==> src/rtl/motor_pkg.sv <==
// motor_pkg: shared types, constants and the slew helper for the motor PWM scheduler
package motor_pkg;
  localparam int DUTY_W = 7;
  localparam int RPM_SHIFT = 6;
  typedef logic [DUTY_W-1:0] duty_t;
  typedef enum logic [1:0] {DISARMED, ARMING, ARMED} state_t;
  function automatic duty_t slew(input duty_t a, input duty_t t, input duty_t step);
    return t > a ? (t - a > step ? a + step : t) : (a - t > step ? a - step : t);
  endfunction
endpackage

==> src/rtl/motor_pwm_sched_rpm_to_duty.sv <==
// rpm_to_duty: combinational RPM to PWM duty conversion with dead band and clamp
module rpm_to_duty
  import motor_pkg::*;
#(
  parameter int RPM_MIN  = 500,
  parameter int DUTY_MAX = 90
) (
  input  logic [15:0] rpm,
  output duty_t       duty
);
  logic [15:0] d;
  assign d = (rpm - 16'(RPM_MIN)) >> RPM_SHIFT;
  assign duty = rpm <= 16'(RPM_MIN) ? '0 : d > 16'(DUTY_MAX) ? duty_t'(DUTY_MAX) : duty_t'(d);
endmodule

==> src/rtl/motor_pwm_sched.sv <==
// motor_pwm_sched: four-channel motor PWM scheduler with arming, slew limiting and command-loss failsafe
module motor_pwm_sched
  import motor_pkg::*;
#(
  parameter int NUM_MOT         = 4,
  parameter int PRESC_DIV       = 25,
  parameter int PERIOD_CNT      = 100,
  parameter int DUTY_MAX        = 90,
  parameter int RPM_MIN         = 500,
  parameter int SLEW_STEP       = 10,
  parameter int ARM_PERIODS     = 8,
  parameter int TIMEOUT_PERIODS = 50
) (
  input  logic                       clk,
  input  logic                       reset,
  input  logic                       arm_req,
  input  logic                       disarm_req,
  input  logic                       rpm_valid,
  output logic                       rpm_ready,
  input  logic [$clog2(NUM_MOT)-1:0] rpm_id,
  input  logic [15:0]                rpm_val,
  output logic [NUM_MOT-1:0]         pwm_o,
  output logic [NUM_MOT*DUTY_W-1:0]  duty_o,
  output logic                       armed,
  output logic                       period_start,
  output logic                       timeout
);
  localparam int IW = $clog2(NUM_MOT);
  localparam int PW = $clog2(PRESC_DIV);
  localparam int CW = $clog2(PERIOD_CNT);
  localparam int AW = $clog2(ARM_PERIODS);
  localparam int WW = $clog2(TIMEOUT_PERIODS + 1);
  state_t state, state_n;
  logic [PW-1:0] presc;
  logic [CW-1:0] pwm_cnt;
  logic [AW-1:0] arm_cnt;
  logic [WW-1:0] wd_cnt;
  logic seen, tick, bnd, acc, fire, clr;
  duty_t conv;
  assign tick = presc == PW'(PRESC_DIV - 1);
  assign bnd = tick && pwm_cnt == CW'(PERIOD_CNT - 1);
  assign armed = state == ARMED;
  assign rpm_ready = armed;
  assign acc = rpm_valid && rpm_ready;
  assign clr = disarm_req || state == DISARMED;
  // seen marks an accept earlier in the current period, so that period does not count as idle
  assign fire = armed && bnd && !acc && !seen && wd_cnt == WW'(TIMEOUT_PERIODS - 1);
  rpm_to_duty #(.RPM_MIN(RPM_MIN), .DUTY_MAX(DUTY_MAX)) u_conv (
    .rpm (rpm_val),
    .duty(conv)
  );
  always_comb begin
    state_n = disarm_req ? DISARMED :
              (state == DISARMED && arm_req) ? ARMING :
              (state == ARMING && bnd && arm_cnt == AW'(ARM_PERIODS - 1)) ? ARMED : state;
  end
  always_ff @(posedge clk or posedge reset) begin
    if (reset) state <= DISARMED;
    else state <= state_n;
  end
  always_ff @(posedge clk or posedge reset) begin
    if (reset) begin
      presc <= '0;
      pwm_cnt <= '0;
      arm_cnt <= '0;
      period_start <= 1'b0;
    end else if (disarm_req) begin
      presc <= '0;
      pwm_cnt <= '0;
      arm_cnt <= '0;
      period_start <= 1'b0;
    end else begin
      presc <= tick ? '0 : presc + 1'b1;
      pwm_cnt <= bnd ? '0 : tick ? pwm_cnt + 1'b1 : pwm_cnt;
      arm_cnt <= state != ARMING ? '0 : bnd ? arm_cnt + 1'b1 : arm_cnt;
      period_start <= bnd;
    end
  end
  always_ff @(posedge clk or posedge reset) begin
    if (reset) begin
      wd_cnt <= '0;
      seen <= 1'b0;
      timeout <= 1'b0;
    end else if (disarm_req || !armed) begin
      wd_cnt <= '0;
      seen <= 1'b0;
      timeout <= 1'b0;
    end else if (acc) begin
      wd_cnt <= '0;
      seen <= !bnd;
      timeout <= 1'b0;
    end else if (bnd) begin
      wd_cnt <= seen ? '0 : wd_cnt == WW'(TIMEOUT_PERIODS) ? wd_cnt : wd_cnt + 1'b1;
      seen <= 1'b0;
      timeout <= timeout || fire;
    end
  end
  for (genvar i = 0; i < NUM_MOT; i++) begin : g_ch
    duty_t act, tgt;
    // an accept on a boundary edge lands in tgt after the slew has already sampled the old value
    always_ff @(posedge clk or posedge reset) begin
      if (reset) begin
        act <= '0;
        tgt <= '0;
      end else if (clr) begin
        act <= '0;
        tgt <= '0;
      end else begin
        if (bnd) act <= slew(act, tgt, duty_t'(SLEW_STEP));
        if (fire) tgt <= '0;
        else if (acc && rpm_id == IW'(i)) tgt <= conv;
      end
    end
    assign pwm_o[i] = armed && 32'(pwm_cnt) < 32'(act);
    assign duty_o[i*DUTY_W +: DUTY_W] = act;
  end
endmodule
==> config.mk <==
export PLATFORM = asap7
export DESIGN_NAME = motor_pwm_sched
export DESIGN_NICKNAME = d
export VERILOG_FILES = /design/src/rtl/motor_pkg.sv /design/src/rtl/motor_pwm_sched_rpm_to_duty.sv /design/src/rtl/motor_pwm_sched.sv
export SDC_FILE = /design/constraint.sdc
export NUM_CORES = 1
export LEC_CHECK = 0
export ABC_AREA = 0
export BUFFER_PORTS_ARGS = -buffer_cell BUFx2_ASAP7_75t_R
export CAP_MARGIN = 10
export CORE_MARGIN = 1.5
export CORE_UTILIZATION = 52
export CORNER = TC
export CTS_CLUSTER_DIAMETER = 40
export DETAILED_ROUTE_END_ITERATION = 6
export PLACE_DENSITY = 0.72
export SLEW_MARGIN = 0
export SYNTH_ARGS = -nofsm -noshare
export SYNTH_HDL_FRONTEND = slang
export SYNTH_HIERARCHICAL = 1
export SYNTH_MINIMUM_KEEP_SIZE = 0
export SYNTH_SLANG_ARGS = --single-unit
==> constraint.sdc <==
# times in ps, capacitances in fF
create_clock -name clk -period 730 [get_ports clk]
set_clock_uncertainty 20 [all_clocks]
set_input_delay 36.5 -clock clk [delete_from_list [all_inputs] [get_ports clk]]
set_output_delay 36.5 -clock clk [all_outputs]
set_load 2 [all_outputs]
==> impl_metrics.ini, run 1 <==
[setup_path]
endpoint_kind = output pin
r2r_setup_slack_ps = 232
worstReg2RegStart = g_ch[3].act[2]
rr_endpoint = g_ch[3].act[0]
worst_path_most_repeated_cell = MAJx2
critPathLaunchType = flip-flop
crit_chain = INVx2 > OA211x2 > AO21x1 > MAJx2 > MAJx2 > MAJx2 > MAJx2 > MAJx2 > AND2x2 > BUFx2
crit_slowest_cell = DFFASRHQNx1
path_class = reg -> out
crit_required_ps = 674
crit_path_max_incr_delay_ps = 106
r2r_cells = 9
startpoint = g_ch[3].act[1]
worstPathMaxFanout = 13
crit_arrival_ps = 462

[floorplanning]
die_w_um = 18.7
initial_core_util = 0.532
io_pins = 59
rows = 57
dieArea_um2 = 351
die_h_um = 18.7
core_um2 = 242

[layout]
final_nets = 1125
drive_gt1_frac = 0.378
final_cell_mix = 82 x DFFASRHQNx1, 82 x TIEHIx1, 78 x NAND2x1, 78 x AO21x1
antenna_cells = 0
area.growth.synth_to_final_pct = 5.34
fillers = 1342
fin_area_um2 = 136

[clocking]
worstSkewPairLatency_ps = 67
cts_made_buffers = 9
clk_path_buf_depth = 2
cts_tree = done
path_clk_slew_ps = 27
cts_root_buf = BUFx4
cts_sinks = 82
post-cts-setup-buffers = 0
htreeDepth = 3

[power]
powerDensity_nw_per_um2 = 1230
peakVddDrop_uv = 723
p_leak_nw = 136
finalPower_mw = 0.167

[synthesis]
yosys.area_share.simple = 0.262
ys.flop_type = DFFASRHQNx1
yosysWarnings = 33
ys_types = 50
syn_inst = 1012
synth_area_um2 = 129
synth_compound_area_frac = 0.286
synth_comb_area_leader = compound AO/OA/AOI/OAI gates
synth_seq_cells = 82
synth_fa_ha_area_frac = 0.0296
async_flop_share = 1.00
synth_xor_area_frac = 0.0988
synth-seq-area-share = 0.242
syn_area_per_cell_um2 = 0.127

[sta]
worst_slew_pin_slew_ps = 227
period_share = 0.710
hold_viol_final = 0
layout_min_cycle_time_ps = 518
setup_tns_ps = 0
setup_violations = 0
fin_hold_ws_ps = 5.43
rsz0062_at_grt = no
fmax_ghz = 1.93
final_max_slew_viol_count = 0
slew_headroom = 0.289
fin_ws_ps = 212

[detailed_routing]
wl_m2_mm = 1.09
drc = 0
wl_m3_mm = 1.44
highest_layer = M5
drtAntennaViolNets = 0
first_pass_iters = 4
m4_length_um = 302
routed-via-count = 10034
wl_mm = 2.87
wl_per_cell_um = 2.35
vias_per_cell = 8.22
drt_iter0_drc = 214

[global_routing]
grt_pass1_vias = 8705
grtUsageTotal = 0.0979
grt_pass1_wl_mm = 4.48
grt-ovfl-total = 0
grt_max_degree = 72

[placement]
gp_congestion = 0.577
pre_cts_ws_ps = 239
port-buffer-count = 58
place_hpwl_mm = 2.12
placedInstanceArea_um2 = 134

[min_path]
hold_class = in -> async

[flow_run]
max_cap_violations = 0

[status]
outcome = finished, final reports clean
per-layer routing:
metal  vias up  global-route usage
M1        3734                   -
M4          49              0.0184
M2        5634               0.241
M7           -                   0
M3         617               0.201
M5           0              0.0141
M6           0                   0
how the worst max path moves through the flow:
stage	endpoint	depth (start not counted)
after global routing	pwm_o[3]	10
after floorplan	g_ch[3].act[0]	9
after global placement	g_ch[2].act[0]	9
after CTS	pwm_o[3]	10
after detailed placement	g_ch[3].act[0]	9
final	pwm_o[3]	10
sequential cells by signal, indices dropped and copies added (netlist names):
register	cells
presc	5
period_start	1
g_ch.act	28
timeout	1
g_ch.tgt	28
arm_cnt	3
wd_cnt	6
state	2
pwm_cnt	7
seen	1
cells in the mapped netlist, types with 10 or more instances:
master / count / area share
DFFASRHQNx1: 82 / 0.24
AO21x1: 78 / 0.053
NAND2x1: 78 / 0.053
AND2x2: 67 / 0.046
INVx1: 65 / 0.022
AND3x1: 61 / 0.041
OA211x2: 60 / 0.054
XNOR2x2: 55 / 0.069
OR3x1: 51 / 0.035
BUFx2: 41 / 0.023
OA21x2: 32 / 0.025
NOR2x1: 31 / 0.021
MAJx2: 29 / 0.030
AOI21x1: 25 / 0.023
OR4x1: 21 / 0.017
XOR2x2: 21 / 0.026
AO32x1: 18 / 0.016
AO221x1: 17 / 0.019
INVx2: 17 / 0.0077
OAI21x1: 17 / 0.015
OR2x2: 13 / 0.0088
BUFx3: 12 / 0.0082
BUFx6f: 11 / 0.012
AND4x1: 10 / 0.0079
AOI211x1: 10 / 0.014
where the power goes:
part,internal [mW],switching [mW]
logic,0.00606,0.0134
registers,0.0725,0.00131
clock network,0.0265,0.0472
timing repair:
| action | 4_1_cts | 5_1_grt |
|---|---|---|
| hold buffers | 8 | 0 |
| hold endpoints to repair | 18 | 0 |
| gates resized for setup | 0 | 0 |
logic make-up (layout without fill, tap and decap cells):
family,Yosys count,after routing
compound gates,304,304
xor+xnor,79,79
fa+ha+maj,29,29
buf+inv,155,168
flops,82,82
other cells,1,82
simple gates,362,362
critical path, delay by kind of cell (launching register included):
kind	cells	cell delay, ps
simple gates	1	20
fa+ha+maj	5	142
buf+inv	2	61
compound gates	2	64
flops	1	106
cell type report:
cell class / instances / area [um2] / share of cell area
Tie cell: 82 / 3.59 / 0.0265
Tap cell: 114 / 3.32 / 0.0245
Sequential cell: 82 / 31.1 / 0.229
Clock buffer: 10 / 0.991 / 0.00732
Clock inverter: 5 / 0.379 / 0.00280
Multi-Input combinational cell: 774 / 87.1 / 0.642
Inverter: 86 / 4.18 / 0.0309
Timing Repair Buffer: 67 / 4.90 / 0.0361
through the flow:
| stage | util | cells |
|---|---|---|
| 2_1_floorplan | - | 1093 |
| 3_3_place_gp | 0.552 | 1197 |
| 3_5_place_dp | 0.552 | 1197 |
| 4_1_cts | 0.560 | 1220 |
| 5_1_grt | 0.560 | 1220 |
| 6_report | 0.560 | 1220 |
No activity file was read; power rests on OpenSTA's default activity.
==> inputs of run 2 (changes only) <==
PLACE_DENSITY = 0.75   (was 0.72)
clock period = 440 ps   (was 730 ps; I/O delays follow)
==> run 2 against run 1 <==
  * Routed wire length is 3.6% higher
  * Power up 79%
  * Critical path type unchanged
  * Die area is the same
  * Via count is 3.8% higher
  * Highest routed layer unchanged
  * Largest power group is now clock
  * Flip-flop and latch count unchanged
==> impl_metrics.ini, run 2 (synthesis results as in run 1) <==
[setup_path]
path_class = reg -> out
critPathLaunchType = flip-flop
worstPathMaxFanout = 5
crit_arrival_ps = 395
r2r_cells = 9
crit_required_ps = 398
endpoint_kind = output pin

[floorplanning]
io_pins = 59
dieArea_um2 = 351
die_w_um = 18.7
core_um2 = 242
die_h_um = 18.7
initial_core_util = 0.532
rows = 57

[clocking]
cts_made_buffers = 9
cts_root_buf = BUFx4
cts_sinks = 82
worstSkewPairLatency_ps = 68
path_clk_slew_ps = 24
cts_tree = done
clk_path_buf_depth = 2
htreeDepth = 3

[global_routing]
use_m3 = 0.216
grt_pass1_wl_mm = 4.69
grtUsageTotal = 0.102
grt_max_degree = 83
grt.busiest_layer = M2
use_m2 = 0.246
grtUsagem4 = 0.0189
grt-ovfl-total = 0
grt_pass1_vias = 9216

[power]
p_clk_frac = 0.477
p_int_mw = 0.199
power.switching_mw = 0.101
peakVddDrop_uv = 1240
pwr-share-seq = 0.405
finalPower_mw = 0.300
powerDensity_nw_per_um2 = 2060
p_leak_nw = 160
switching_share = 0.337
comb_power_share = 0.119

[min_path]
hold_depth = 5
hold_class = in -> reg

[placement]
port-buffer-count = 58
place_hpwl_mm = 2.28
pre_cts_ws_ps = 11.4
gp_congestion = 0.616

[layout]
mostFrequentLayoutCell = BUFx3
final_nets = 1228
top_regs = g_ch.act x28, g_ch.tgt x28, pwm_cnt x7
drive_gt1_frac = 0.433
antenna_cells = 0
final_cell_mix = 93 x BUFx3, 82 x DFFASRHQNx1, 82 x TIEHIx1
area.growth.synth_to_final_pct = 13.2

[detailed_routing]
routed-via-count = 10416
drc = 0
wl_per_cell_um = 2.25
vias_per_cell = 7.87
first_pass_iters = 4
drt_iter0_drc = 208
drtAntennaViolNets = 0
wl_mm = 2.97

[flow_run]
max_cap_violations = 0

[sta]
slew_headroom = 0.423
layout_min_cycle_time_ps = 437
final_max_slew_viol_count = 0
rsz0062_at_grt = yes
fmax_ghz = 2.29
fin_ws_ps = 3.04
period_share = 0.993
setup_violations = 0
worst_slew_pin_slew_ps = 184
hold_viol_final = 0

[status]
outcome = finished, final reports clean
-- run 2: power by group through the flow --
stage / logic [mW] / clock network (mW) / registers (mW)
2_1_floorplan: 0.0254 / 0 / 0.125
3_3_place_gp: 0.0332 / 0 / 0.125
3_5_place_dp: 0.0334 / 0 / 0.125
4_1_cts: 0.0350 / 0.144 / 0.121
5_1_grt: 0.0377 / 0.150 / 0.121
6_report: 0.0356 / 0.143 / 0.121
-- run 2: cell type report --
class / count / area, um2
Tie cell: 82 / 3.59
Inverter: 86 / 4.21
Tap cell: 114 / 3.32
Sequential cell: 82 / 31.1
Multi-Input combinational cell: 774 / 87.4
Clock inverter: 1 / 0.0875
Timing Repair Buffer: 170 / 14.4
Clock buffer: 14 / 1.62
Fill cell: 1298 / 96.2
-- run 2: metrics by stage --
step / setup TNS [ps] / util / std cells / cell area (um2) / hold slack (ps)
2_1_floorplan: 0 / - / 1093 / 132 / -2.50
3_3_place_gp: 0 / 0.582 / 1279 / 141 / 29.4
3_5_place_dp: 0 / 0.582 / 1279 / 141 / 30.0
4_1_cts: -2.90 / 0.598 / 1315 / 145 / 0.589
5_1_grt: -17.0 / 0.602 / 1323 / 146 / 0.283
6_report: 0 / 0.602 / 1323 / 146 / 2.90
-- run 2: path summary, 6_finish.rpt --
path | startpoint | slack, ps | end
setup / recovery | pwm_cnt[1] | 3 | pwm_o[3]
hold / removal | arm_req | 3 | state[0]
setup reg to reg | g_ch[0].act[0] | 4 | g_ch[0].act[1]
hold reg to reg | presc[0] | 49 | presc[4]
max in group asynchronous | reset | 325 | g_ch[3].act[2]
min in group asynchronous | reset | 12 | g_ch[2].tgt[0]
-- run 2: timing repair --
action                                 4_1_cts  5_1_grt
pin swaps                                    5        5
endpoints found under the hold margin       90        2
resized for setup                            8        5
hold buffers                                12        1
setup buffers                               10        7
setup endpoints to repair                    4        8
-- run 2: layer usage --
layer | vias to the layer above | wire (um)
M5 | 0 | 41
M6 | 0 | 0
M4 | 49 | 342
M1 | 3937 | -
M2 | 5695 | 1060
M7 | - | 0
M3 | 735 | 1530
-- run 2: critical path, stage by stage, from the launching register on --
cell and delay, ps:
DFFASRHQNx1 82, OA211x2 44, AO21x1 25, MAJx2 29, MAJx2 28, MAJx2 28, MAJx2 28, MAJx2 28
AND2x4 19, BUFx6f 17
==> inputs of run 3 (changes only) <==
PLACE_DENSITY = unset   (was 0.75)
PLACE_DENSITY_LB_ADDON = 0.05   (was unset)
==> run 3 against run 2 <==
  * Register-to-register slack improved by 8 ps
  * Non-clock buffer count decreased by 7
  * Sequential share of layout area increased by 0.11 points
  * Maximum frequency decreased by 0.41%
  * Hold slack got worse by 0.072 ps
  * Critical endpoint is now pwm_o[0]
  * Highest routed layer is now M7
==> impl_metrics.ini, run 3 (synthesis results as in run 1) <==
[status]
outcome = finished, final reports clean

[layout]
drive_gt1_frac = 0.429
fillers = 1423
instances_no_fill = 1317
final_cell_mix = 87 x BUFx3, 82 x DFFASRHQNx1, 82 x TIEHIx1
antenna_cells = 0
top_regs = g_ch.act x28, g_ch.tgt x28, pwm_cnt x7
fin_area_um2 = 145
fin_util = 0.599
mostFrequentLayoutCell = BUFx3
area.growth.synth_to_final_pct = 12.7
final_nets = 1221

[global_routing]
grtUsageTotal = 0.105
grt-ovfl-total = 0
grt_pass1_wl_mm = 4.77
grt_pass1_vias = 9152
grt_max_degree = 50

[sta]
setup_violations = 0
worst_slew_pin_slew_ps = 169
fmax_ghz = 2.28
layout_min_cycle_time_ps = 439
final_max_slew_viol_count = 0
rsz0062_at_grt = yes
setup_tns_ps = 0
slew_headroom = 0.472
hold_viol_final = 0
period_share = 0.997
fin_ws_ps = 1.26
fin_hold_ws_ps = 2.83

[detailed_routing]
drc = 0
drtAntennaViolNets = 0
routed-via-count = 10342
wl_mm = 3.06
vias_per_cell = 7.85
drt_iter0_drc = 286
first_pass_iters = 4
wl_per_cell_um = 2.33

[setup_path]
worstPathBufferInverterCount = 2
path_class = reg -> out
crit_required_ps = 398
crit_slowest_cell = DFFASRHQNx1
crit_path_max_incr_delay_ps = 74
crit_chain = BUFx6f > AND2x4 > MAJx2 > MAJx2 > MAJx2 > MAJx2 > MAJx2 > MAJx2 > AND2x2 > BUFx3
worst_path_most_repeated_cell = MAJx2
worstPathMaxFanout = 6
critPathTopFamily = adder cells
critPathLaunchType = flip-flop
crit_arrival_ps = 397
endpoint_kind = output pin
r2r_setup_slack_ps = 12

[floorplanning]
core_um2 = 242
io_pins = 59
die_w_um = 18.7
die_h_um = 18.7
initial_core_util = 0.532
dieArea_um2 = 351
rows = 57

[power]
finalPower_mw = 0.302
peakVddDrop_uv = 1130
powerDensity_nw_per_um2 = 2090
p_leak_nw = 158

[placement]
pre_cts_ws_ps = 17.4
port-buffer-count = 58
dp_cells = 1275
placedInstanceArea_um2 = 141
place_hpwl_mm = 2.33
gp_congestion = 0.590

[clocking]
cts_root_buf = BUFx4
cts_tree = done
cts_made_buffers = 9
path_clk_slew_ps = 26
clk_path_buf_depth = 2
cts_sinks = 82
htreeDepth = 3
worstSkewPairLatency_ps = 66

[min_path]
hold_class = in -> reg

[flow_run]
max_cap_violations = 0
-- run 3: tightest hold or removal path: cells and delay by family --
family                 cells  cell delay, ps
AND/OR/NAND/NOR            2              37
buffers and inverters      2              35
AO/OA/AOI/OAI              1              10
-- run 3: worst paths after layout --
kind,from,to,cells after the start
worst min register to register,timeout,timeout,1
max in group asynchronous,reset,g_ch[1].act[3],6
worst max register to register,g_ch[0].act[3],g_ch[0].act[0],9
worst max-delay path,pwm_cnt[0],pwm_o[0],10
worst min-delay path,rpm_valid,timeout,5
min in group asynchronous,reset,g_ch[2].act[4],5
-- run 3: area by class of cell --
cell class / instances / area (um2) / area share
inverters: 86 / 4.20 / 0.0290
well taps: 114 / 3.32 / 0.0229
tie cells: 82 / 3.59 / 0.0247
multi-input cells: 774 / 87.2 / 0.602
clock inverters: 3 / 0.262 / 0.00181
flip-flops and latches: 82 / 31.1 / 0.214
clock buffers: 13 / 1.52 / 0.0105
repair buffers: 163 / 13.7 / 0.0948
-- run 3: routing by layer --
layer	vias up	global-route usage	routed length, um
M1	3925	-	-
M2	5751	0.257	1210
M3	595	0.219	1530
M4	67	0.0179	273
M5	2	0.0155	52
M6	2	0.000532	1
M7	-	0.000815	2
-- run 3: report_power, final --
| group | total (mW) | internal (mW) | switching (mW) |
|---|---|---|---|
| registers | 0.121 | 0.120 | 0.00103 |
| logic | 0.0361 | 0.0117 | 0.0242 |
| clock network | 0.145 | 0.0650 | 0.0800 |
-- run 3: timing repair --
action                                 CTS  global route
resized for setup                        5             7
hold buffers                            14             0
endpoints found under the hold margin   43             0
setup buffers                            9             5
pin swaps                                0             1
setup endpoints to repair                4             4
